`config.mk`:
```
export PLATFORM = asap7
export DESIGN_NAME = trans_mem
export DESIGN_NICKNAME = d
export VERILOG_FILES = /design/src/rtl/trans_mem.sv
export SDC_FILE = /design/constraint.sdc
export NUM_CORES = 1
export LEC_CHECK = 0
export BUFFER_PORTS_ARGS = -buffer_cell BUFx2_ASAP7_75t_R
export CAP_MARGIN = 15
export CORE_UTILIZATION = 50
export CORNER = WC
export DETAILED_ROUTE_END_ITERATION = 7
export PLACE_DENSITY = 0.8
export RECOVER_POWER = 25
export SLEW_MARGIN = 20
export SYNTH_ARGS = -nofsm -noshare
export SYNTH_HDL_FRONTEND = slang
export SYNTH_SLANG_ARGS = --single-unit
```
`constraint.sdc`:
```
# times in ps, capacitances in fF
create_clock -name clock -period 795 [get_ports clock]
set_input_delay 159 -clock clock [delete_from_list [all_inputs] [get_ports clock]]
set_output_delay 159 -clock clock [all_outputs]
set_load 3 [all_outputs]
```
`src/rtl/trans_mem.sv`:
```
// Transfer memory for the calculator controller: stores ALU result words in
// write order and drains them through a FIFO-style registered read port.
module trans_mem #(
  parameter int unsigned DATA_W = 16,
  parameter int unsigned DEPTH  = 16,
  parameter int unsigned ADDR_W = 4
) (
  input  logic              clock,
  input  logic              reset,
  input  logic              WEN,
  input  logic              CNT_EN,
  input  logic [DATA_W-1:0] Data_In,
  input  logic              Rd_En,
  output logic [DATA_W-1:0] Rd_Data,
  output logic              Rd_Valid,
  output logic [ADDR_W:0]   Count,
  output logic              Full,
  output logic              Empty,
  output logic              Overflow,
  output logic              Underflow,
  output logic [ADDR_W-1:0] Wr_Addr
);

  logic [DATA_W-1:0] mem [DEPTH];

  logic [ADDR_W-1:0] wr_ptr_q, wr_ptr_d;
  logic [ADDR_W-1:0] rd_ptr_q, rd_ptr_d;
  logic [ADDR_W:0]   count_q, count_d;
  logic              overflow_q, overflow_d;
  logic              underflow_q, underflow_d;
  logic              rd_valid_q;
  logic [DATA_W-1:0] rd_data_q;

  logic pop_acc;
  logic push_acc;
  logic mem_we;

  assign Full  = (count_q == (ADDR_W+1)'(DEPTH));
  assign Empty = (count_q == '0);

  // A pop frees a slot in the same cycle, so a full memory can still take a push.
  assign pop_acc  = Rd_En && !Empty;
  assign push_acc = CNT_EN && (!Full || pop_acc);
  // A bare WEN rewrites the current slot; a rejected advance writes nothing.
  assign mem_we   = WEN && (push_acc || !CNT_EN);

  // Next-state for pointers, occupancy and sticky error flags.
  always_comb begin
    wr_ptr_d    = wr_ptr_q;
    rd_ptr_d    = rd_ptr_q;
    count_d     = count_q;
    overflow_d  = overflow_q;
    underflow_d = underflow_q;
    if (push_acc) wr_ptr_d = wr_ptr_q + ADDR_W'(1);
    if (pop_acc)  rd_ptr_d = rd_ptr_q + ADDR_W'(1);
    unique case ({push_acc, pop_acc})
      2'b10:   count_d = count_q + (ADDR_W+1)'(1);
      2'b01:   count_d = count_q - (ADDR_W+1)'(1);
      default: count_d = count_q;
    endcase
    if (CNT_EN && !push_acc) overflow_d  = 1'b1;
    if (Rd_En && Empty)      underflow_d = 1'b1;
  end

  // Control and read-port state; reset overrides everything.
  always_ff @(posedge clock) begin
    if (reset) begin
      wr_ptr_q    <= '0;
      rd_ptr_q    <= '0;
      count_q     <= '0;
      overflow_q  <= 1'b0;
      underflow_q <= 1'b0;
      rd_valid_q  <= 1'b0;
      rd_data_q   <= '0;
    end else begin
      wr_ptr_q    <= wr_ptr_d;
      rd_ptr_q    <= rd_ptr_d;
      count_q     <= count_d;
      overflow_q  <= overflow_d;
      underflow_q <= underflow_d;
      rd_valid_q  <= pop_acc;
      // Old contents are read here even if the same slot is written this cycle.
      if (pop_acc) rd_data_q <= mem[rd_ptr_q];
    end
  end

  // Storage array; contents survive reset.
  always_ff @(posedge clock) begin
    if (!reset && mem_we) mem[wr_ptr_q] <= Data_In;
  end

  assign Rd_Data   = rd_data_q;
  assign Rd_Valid  = rd_valid_q;
  assign Count     = count_q;
  assign Overflow  = overflow_q;
  assign Underflow = underflow_q;
  assign Wr_Addr   = wr_ptr_q;

endmodule

```
==> results of run 1 <==
per-stage QoR:
step                total power, W  instance area, um2  std cells  hold WS [ps]  setup slack (ps)
global route               0.00107                 205       1625          76.3               147
detailed placement        0.000789                 197       1569          75.3               152
finish                     0.00104                 205       1625          74.8               164
global placement          0.000782                 195       1557          74.7               163
floorplan                 0.000778                 199       1497          72.4               201
CTS                        0.00104                 204       1623          75.6               185
cell type report:
class / instances / share of cell area
clock buffer: 53 / 0.0381
clock inverter: 1 / 0.000356
inverter: 105 / 0.0229
multi-input combinational: 944 / 0.468
sequential: 288 / 0.411
tap: 146 / 0.0208
timing repair buffer: 88 / 0.0394
sequential cells by signal, summed over array words and instances, names as in the netlist:
signal	cells
mem	256
Rd_Data	16
Count	5
Wr_Addr	4
rd_ptr_q	4
Overflow	1
Rd_Valid	1
Underflow	1
critical path, stage by stage (launching register included):
cell	delay [ps]
DFFHQNx1	108
AND5x1	98
OR3x1	46
INVx1	29
FAx1	46
INVx1	34
FAx1	52
INVx1	23
OR4x1	60
OA31x2	44
XNOR2x2	43
AND2x2	28
layout by cell type, fill, tap and decap left out, drive strengths merged, types with 2 or more instances in the layout:
master / n
OAI21: 64
NOR2: 20
DFFHQN: 288
OA211: 82
OA31: 2
BUF: 141
AND3: 7
OR3: 39
FA: 2
AND4: 6
AO221: 16
INV: 106
NAND2: 308
OA21: 178
XNOR2: 9
AO21: 84
OR4: 13
AOI221: 32
AND2: 78
cell usage after synthesis, types with 2 or more instances:
library cell / count / area [um2]
OA21x2: 178 / 18.2
OR3x1: 39 / 3.41
BUFx4f: 2 / 0.233
XNOR2x2: 9 / 1.44
OR4x2: 5 / 0.583
OR4x1: 8 / 0.816
BUFx2: 98 / 7.14
AOI221x1: 32 / 6.53
OAI21x1: 64 / 7.46
AND4x1: 5 / 0.510
DFFHQNx1: 288 / 84.0
BUFx3: 36 / 3.15
FAx1: 2 / 0.408
BUFx12f: 5 / 1.31
AND2x2: 78 / 6.82
BUFx6f: 19 / 2.77
AO221x1: 16 / 2.33
INVx2: 3 / 0.175
AO21x1: 84 / 7.35
OA211x2: 82 / 9.56
INVx1: 102 / 4.46
NAND2x1: 308 / 26.9
OA31x2: 2 / 0.437
NOR2x1: 20 / 1.75
AND3x1: 7 / 0.612
worst min-delay path by stage:
stage           startpoint           to  slack (ps)  cells past startpoint
2_1_floorplan   mem[10][0]   mem[10][0]          72                      1
3_3_place_gp    mem[10][0]   mem[10][0]          75                      1
3_5_place_dp    mem[10][8]   mem[10][8]          75                      1
4_1_cts         mem[10][8]   mem[10][8]          76                      1
5_1_grt        mem[10][13]  mem[10][13]          76                      1
6_report        mem[10][7]   mem[10][7]          75                      1
where the power goes:
group          internal, W  total, W  switching, W  leakage, nW
combinational     0.000156  0.000307      0.000150         1470
sequential        0.000435  0.000473     0.0000369          940
clock             0.000142  0.000255      0.000113          142
total             0.000733   0.00104      0.000300         2560
layer usage:
layer  vias up  wire length (um)  global-route usage
M6           0                 0                   0
M5           0                86              0.0194
M7           -                 0                   0
M2        7019              1500               0.239
M1        4896                 -                   -
M3         779              1800               0.187
M4          70               443              0.0182
logic make-up after synthesis:
kind of cell	share of synthesized area
AOI/OAI and AO/OA	0.260
xor gates and xnor gates	0.00725
adders and majority gates	0.00205
buffers and inverters	0.0966
DFF	0.422
and+or+nand+nor	0.212
==> impl_metrics.prom, run 1 <==
# TYPE chip_impl_metric gauge
chip_impl_metric{name="route.vias.total",unit=""} 12800
chip_impl_metric{name="gpl.final_weighted_congestion",unit=""} 0.563
chip_impl_metric{name="cts_setup_buffers",unit=""} 0
chip_impl_info{name="dominantRegCellSynth",value="DFFHQNx1"} 1
chip_impl_metric{name="cts_inserted_buffers",unit=""} 35
chip_impl_metric{name="crit_path_max_fanout",unit=""} 7
chip_impl_metric{name="clock_sink_count",unit=""} 288
chip_impl_metric{name="total_die_area",unit="um2"} 482
chip_impl_metric{name="leakage",unit="nW"} 2560
chip_impl_info{name="cts_root_buffer",value="BUFx4"} 1
chip_impl_metric{name="place.port_buffers",unit=""} 50
chip_impl_metric{name="grt_max_degree",unit=""} 102
chip_impl_metric{name="timing_max_transition_violations_final",unit=""} 0
chip_impl_metric{name="yosys_warnings",unit=""} 1
chip_impl_info{name="run_status",value="complete, no violations"} 1
chip_impl_metric{name="ys_seq_area_frac",unit=""} 0.422
chip_impl_metric{name="detail_route.wl_per_cell",unit="um"} 2.36
chip_impl_info{name="cts_tree",value="built"} 1
chip_impl_metric{name="clk_pin_slew_worst_paths",unit="ps"} 24
chip_impl_metric{name="gr-usage-all-layers",unit=""} 0.0953
chip_impl_metric{name="timing.final.hold_violations",unit=""} 0
chip_impl_metric{name="area_of_the_core",unit="um2"} 393
chip_impl_metric{name="finalNetCount",unit=""} 1485
chip_impl_metric{name="postRouteWirelength",unit="um"} 3830
chip_impl_metric{name="synth_cells",unit=""} 1497
chip_impl_metric{name="timing.slew.headroom",unit=""} 0.0446
chip_impl_metric{name="area_delta_synth_final",unit="%"} 2.72
chip_impl_metric{name="insertedDiodeCount",unit=""} 0
chip_impl_metric{name="timing.clock.skew",unit="ps"} 10.9
chip_impl_metric{name="syn_area_per_cell",unit="um2"} 0.133
chip_impl_metric{name="drt_drc_violations_left",unit=""} 0
chip_impl_metric{name="post_route_cells_drive_above_1_share",unit=""} 0.337
chip_impl_metric{name="detail_route.first_pass.iterations",unit=""} 6
chip_impl_metric{name="final_antenna_net_count",unit=""} 0
chip_impl_metric{name="max-cap-violations",unit=""} 0
chip_impl_info{name="setup.worst_path.end_class",value="flip-flop"} 1
chip_impl_metric{name="chipWidth",unit="um"} 22.0
chip_impl_metric{name="synthDistinctLibCells",unit=""} 30
chip_impl_metric{name="worstPathRequired",unit="ps"} 912
chip_impl_info{name="cp-endpoint",value="Count[3]"} 1
chip_impl_metric{name="drt_iter0_drc",unit=""} 256
chip_impl_info{name="worstReg2RegStart",value="Count[2]"} 1
chip_impl_metric{name="ff2ff_setup_slack",unit="ps"} 164
chip_impl_info{name="timing.rr.end",value="Count[3]"} 1
chip_impl_info{name="start_point_of_the_critical_path",value="Count[2]"} 1
chip_impl_metric{name="synth_nets",unit=""} 1520
chip_impl_metric{name="remaining_overflow_grt",unit=""} 0
chip_impl_metric{name="cp_arrival",unit="ps"} 747
chip_impl_metric{name="power.density",unit="nW/um2"} 5060
chip_impl_metric{name="grt_first_pass_wirelength",unit="um"} 5920
chip_impl_info{name="rsz_0062_raised_after_global_routing",value="false"} 1
chip_impl_metric{name="post_cts_hold_buffers",unit=""} 0
chip_impl_metric{name="worst_case_clock_buffer_depth",unit=""} 3
chip_impl_metric{name="storage_element_area",unit="um2"} 84.0
chip_impl_metric{name="synthArstFlopShare",unit=""} 0
chip_impl_metric{name="cts_resized",unit=""} 0
chip_impl_metric{name="synth.cell_area",unit="um2"} 199
chip_impl_metric{name="setup_total_negative_slack",unit="ps"} 0
chip_impl_metric{name="grt_pass1_vias",unit=""} 11200
chip_impl_metric{name="starting_density_of_the_core",unit=""} 0.507
chip_impl_metric{name="final_min_period_over_clock_period",unit=""} 0.793
chip_impl_metric{name="multi_input_comb_area",unit="um2"} 95.7
chip_impl_info{name="worstSetupPathType",value="flip-flop to flip-flop"} 1
chip_impl_metric{name="final.min_clock_period",unit="ps"} 631
chip_impl_metric{name="synth_seq_cells",unit=""} 288
chip_impl_metric{name="cts.htree.levels",unit=""} 2
chip_impl_metric{name="core.rowCount",unit=""} 73
chip_impl_info{name="worst_hold_path_type",value="flip-flop to flip-flop"} 1
chip_impl_metric{name="die_extent_in_y",unit="um"} 22.0
chip_impl_metric{name="worstRegToRegCells",unit=""} 11
chip_impl_metric{name="worst-slew-pin-transition",unit="ps"} 306
chip_impl_metric{name="pin_count",unit=""} 51
chip_impl_metric{name="vdd.ir_drop.worst",unit="mV"} 2.67
chip_impl_info{name="timing.critical_path.from_type",value="flip-flop"} 1
chip_impl_metric{name="filler_instances",unit=""} 1886
chip_impl_metric{name="hpwl",unit="um"} 2460
chip_impl_metric{name="fin_util",unit=""} 0.521
chip_impl_metric{name="routed_via_density",unit=""} 7.85
chip_impl_metric{name="setup-violations-final",unit=""} 0
chip_impl_metric{name="worstSkewPairLatency",unit="ps"} 138
chip_impl_metric{name="timing.fmax",unit="MHz"} 1590
Power figures use the tool's default switching activity.
==> run 2, diff against run 1 <==
--- a/config.mk
+++ b/config.mk
@@ -5,6 +5,7 @@
 export SDC_FILE = /design/constraint.sdc
 export NUM_CORES = 1
 export LEC_CHECK = 0
+export ABC_AREA = 1
 export BUFFER_PORTS_ARGS = -buffer_cell BUFx2_ASAP7_75t_R
 export CAP_MARGIN = 15
 export CORE_UTILIZATION = 50
==> constraint.sdc (replaced) <==
# times in ps, capacitances in fF
create_clock -name clock -period 600 [get_ports clock]
set_input_delay 120 -clock clock [delete_from_list [all_inputs] [get_ports clock]]
set_output_delay 120 -clock clock [all_outputs]
set_load 3 [all_outputs]
==> impl_metrics.prom, run 2 <==
# TYPE chip_impl_metric gauge
chip_impl_info{name="rsz_0062_raised_after_global_routing",value="false"} 1
chip_impl_metric{name="worstRegToRegCells",unit=""} 7
chip_impl_metric{name="filler_instances",unit=""} 2162
chip_impl_metric{name="leakage",unit="nW"} 2980
chip_impl_info{name="endpoint_of_the_worst_hold_timing_path",value="Underflow"} 1
chip_impl_metric{name="storage_element_area",unit="um2"} 84.1
chip_impl_info{name="timing.rr.end",value="mem[4][3]"} 1
chip_impl_metric{name="final.min_clock_period",unit="ps"} 564
chip_impl_metric{name="setup_total_negative_slack",unit="ps"} 0
chip_impl_metric{name="grt_first_pass_wirelength",unit="um"} 7420
chip_impl_metric{name="cts_resized",unit=""} 0
chip_impl_metric{name="routed_via_density",unit=""} 7.85
chip_impl_metric{name="yosys_warnings",unit=""} 1
chip_impl_metric{name="synth_seq_cells",unit=""} 288
chip_impl_metric{name="gpl.final_weighted_congestion",unit=""} 0.550
chip_impl_metric{name="ff2ff_setup_slack",unit="ps"} 36
chip_impl_info{name="timing.hold.worst.start",value="Rd_En"} 1
chip_impl_metric{name="final_antenna_net_count",unit=""} 0
chip_impl_info{name="critical_path.slowest_cell",value="DFFHQNx1"} 1
chip_impl_metric{name="pin_count",unit=""} 51
chip_impl_metric{name="postRouteWirelength",unit="um"} 4800
chip_impl_metric{name="fin_worst_hold_slack",unit="ps"} 44.0
chip_impl_metric{name="netlist.area_leader.share",unit=""} 0.375
chip_impl_metric{name="detail_route.first_pass.iterations",unit=""} 3
chip_impl_metric{name="worstSkewPairLatency",unit="ps"} 137
chip_impl_metric{name="final_min_period_over_clock_period",unit=""} 0.940
chip_impl_metric{name="hpwl",unit="um"} 3010
chip_impl_metric{name="detail_route.wl_per_cell",unit="um"} 2.45
chip_impl_info{name="dominantRegCellSynth",value="DFFHQNx1"} 1
chip_impl_metric{name="area_delta_synth_final",unit="%"} 4.19
chip_impl_metric{name="clk_pin_slew_worst_paths",unit="ps"} 22
chip_impl_metric{name="drt_drc_violations_left",unit=""} 0
chip_impl_metric{name="starting_density_of_the_core",unit=""} 0.503
chip_impl_metric{name="insertedDiodeCount",unit=""} 0
chip_impl_info{name="worst_hold_path_type",value="input port to flip-flop"} 1
chip_impl_info{name="registers.top_by_ff_count",value="mem"} 1
chip_impl_metric{name="core.rowCount",unit=""} 78
chip_impl_metric{name="max-cap-violations",unit=""} 0
chip_impl_metric{name="critPathMaxStageDelay",unit="ps"} 103
chip_impl_metric{name="chipWidth",unit="um"} 23.2
chip_impl_metric{name="power.density",unit="nW/um2"} 6760
chip_impl_metric{name="place.port_buffers",unit=""} 50
chip_impl_metric{name="area_of_the_core",unit="um2"} 445
chip_impl_metric{name="worstPathRequired",unit="ps"} 706
chip_impl_info{name="netlist_top_cells_area",value="DFFHQNx1, OAI21x1, AO21x1"} 1
chip_impl_info{name="timing.critical_path.from_type",value="flip-flop"} 1
chip_impl_metric{name="post_cts_hold_buffers",unit=""} 0
chip_impl_metric{name="clock_sink_count",unit=""} 288
chip_impl_metric{name="route.vias.total",unit=""} 15400
chip_impl_metric{name="synth_cells",unit=""} 1774
chip_impl_info{name="worstSetupPathType",value="flip-flop to flip-flop"} 1
chip_impl_metric{name="syn_area_per_cell",unit="um2"} 0.126
chip_impl_metric{name="timing.fmax",unit="MHz"} 1770
chip_impl_info{name="run_status",value="complete, no violations"} 1
chip_impl_info{name="layout_commonest_cell",value="OAI21x1"} 1
chip_impl_info{name="worstReg2RegStart",value="Count[3]"} 1
chip_impl_info{name="critical_path.cell_chain",value="NAND2x2 > NOR3x2 > NAND3x1 > NAND3x2 > INVx4 > NAND2x2 > OAI21x1"} 1
chip_impl_metric{name="finalNetCount",unit=""} 1801
chip_impl_metric{name="critical_path_depth",unit=""} 7
chip_impl_metric{name="timing.clock.skew",unit="ps"} 8.43
chip_impl_metric{name="synthArstFlopShare",unit=""} 0
chip_impl_info{name="ys_top_cells_by_count",value="OAI21x1, INVx1, DFFHQNx1"} 1
chip_impl_info{name="setup.worst_path.end_class",value="flip-flop"} 1
chip_impl_metric{name="timing.slew.headroom",unit=""} 0.213
chip_impl_metric{name="remaining_overflow_grt",unit=""} 0
chip_impl_metric{name="crit_path_max_fanout",unit=""} 16
chip_impl_metric{name="worst_case_clock_buffer_depth",unit=""} 3
chip_impl_info{name="cts_tree",value="built"} 1
chip_impl_metric{name="multi_input_comb_area",unit="um2"} 112
chip_impl_metric{name="synth_nets",unit=""} 1797
chip_impl_metric{name="synthDistinctLibCells",unit=""} 26
chip_impl_metric{name="timing.final.hold_violations",unit=""} 0
chip_impl_info{name="yosysTopAreaCell",value="DFFHQNx1"} 1
chip_impl_metric{name="largest_register_ffs",unit=""} 256
chip_impl_metric{name="buf_inv_stages_crit_path",unit=""} 1
chip_impl_metric{name="design_power_total",unit="W"} 0.00158
chip_impl_info{name="commonest_non_fill_non_tap_cells_in_the_layout",value="OAI21x1, INVx1, DFFHQNx1"} 1
chip_impl_metric{name="cp_arrival",unit="ps"} 670
chip_impl_metric{name="timing_max_transition_violations_final",unit=""} 0
chip_impl_metric{name="cts_inserted_buffers",unit=""} 36
chip_impl_metric{name="post_route_cells_drive_above_1_share",unit=""} 0.139
chip_impl_metric{name="ys_seq_area_frac",unit=""} 0.375
chip_impl_metric{name="cts.htree.levels",unit=""} 2
chip_impl_metric{name="die_extent_in_y",unit="um"} 23.2
chip_impl_info{name="path_delay_family",value="simple AND/OR/NAND/NOR gates"} 1
chip_impl_metric{name="grt_pass1_vias",unit=""} 14100
chip_impl_info{name="cts_root_buffer",value="BUFx4"} 1
chip_impl_metric{name="gr-usage-all-layers",unit=""} 0.108
chip_impl_metric{name="setup-violations-final",unit=""} 0
chip_impl_metric{name="grt_max_degree",unit=""} 97
chip_impl_metric{name="total_die_area",unit="um2"} 536
chip_impl_metric{name="synth.cell_area",unit="um2"} 224
chip_impl_metric{name="worst-slew-pin-transition",unit="ps"} 252
chip_impl_metric{name="cts_setup_buffers",unit=""} 0
chip_impl_metric{name="min_delay_path_depth",unit=""} 3
chip_impl_metric{name="drt_iter0_drc",unit=""} 263
chip_impl_info{name="synthMostInstantiatedCell",value="OAI21x1"} 1
chip_impl_metric{name="vdd.ir_drop.worst",unit="mV"} 4.02
chip_impl_info{name="cp_common_cell",value="NAND2x2"} 1
==> run 2: changes by cell type after synthesis, sizes merged, moves of 16 or more <==
cell,change
OAI21,+465
OA21,-145
NAND3,+20
INV,+215
AOI21,+75
OR3,-36
NOR2,+23
OA211,-82
AND2,-70
AO21,+165
BUF,-18
AO221,-16
NAND2,-260
AOI221,-32
==> run 2: worst min-delay path: stages <==
cell,delay [ps]
BUFx2,24
AO21x1,29
AND2x2,27
==> run 2: where the power goes <==
group	switching (W)	total [W]	internal (W)
clock	0.000158	0.000371	0.000213
combinational	0.000345	0.000604	0.000256
sequential	0.0000375	0.000600	0.000562
total	0.000541	0.00158	0.00103
==> run 2: cell families after synthesis <==
logic type	share of synthesized area
xor gates and xnor gates	0.00143
AOI/OAI and AO/OA	0.427
buffers and inverters	0.126
and+or+nand+nor	0.0684
DFF	0.375
adders and majority gates	0.00182
==> run 2: worst max-delay path by stage <==
stage             start          end  slack (ps)
3_5_place_dp     CNT_EN     Count[3]          41
3_3_place_gp      Rd_En     Count[3]          49
6_report       Count[3]    mem[4][3]          36
2_1_floorplan  Count[3]     Count[3]          33
4_1_cts        Count[3]     Count[3]          44
5_1_grt        Count[4]  mem[13][11]          18
==> run 2: final cells by class <==
| class | count | area share |
|---|---|---|
| clock buffer | 62 | 0.0385 |
| inverter | 320 | 0.0614 |
| sequential | 288 | 0.361 |
| multi-input combinational | 1024 | 0.478 |
| tap | 156 | 0.0195 |
| timing repair buffer | 108 | 0.0416 |
==> run 2: per-layer routing <==
metal / up-vias / track usage / wire [um]
M7: - / 0 / 0
M5: 0 / 0.0169 / 97
M4: 92 / 0.0162 / 526
M6: 0 / 0 / 0
M1: 5800 / - / -
M3: 946 / 0.240 / 2530
M2: 8528 / 0.245 / 1640
==> run 2: metrics by stage <==
stage,worst slack [ps],cell area (um2),instances,util
final,36.0,233,1958,0.524
after global routing,18.5,233,1958,0.524
after CTS,43.7,233,1956,0.524
after detailed placement,40.8,224,1894,0.503
after global placement,48.8,224,1894,0.503
after floorplan,33.1,224,1774,-
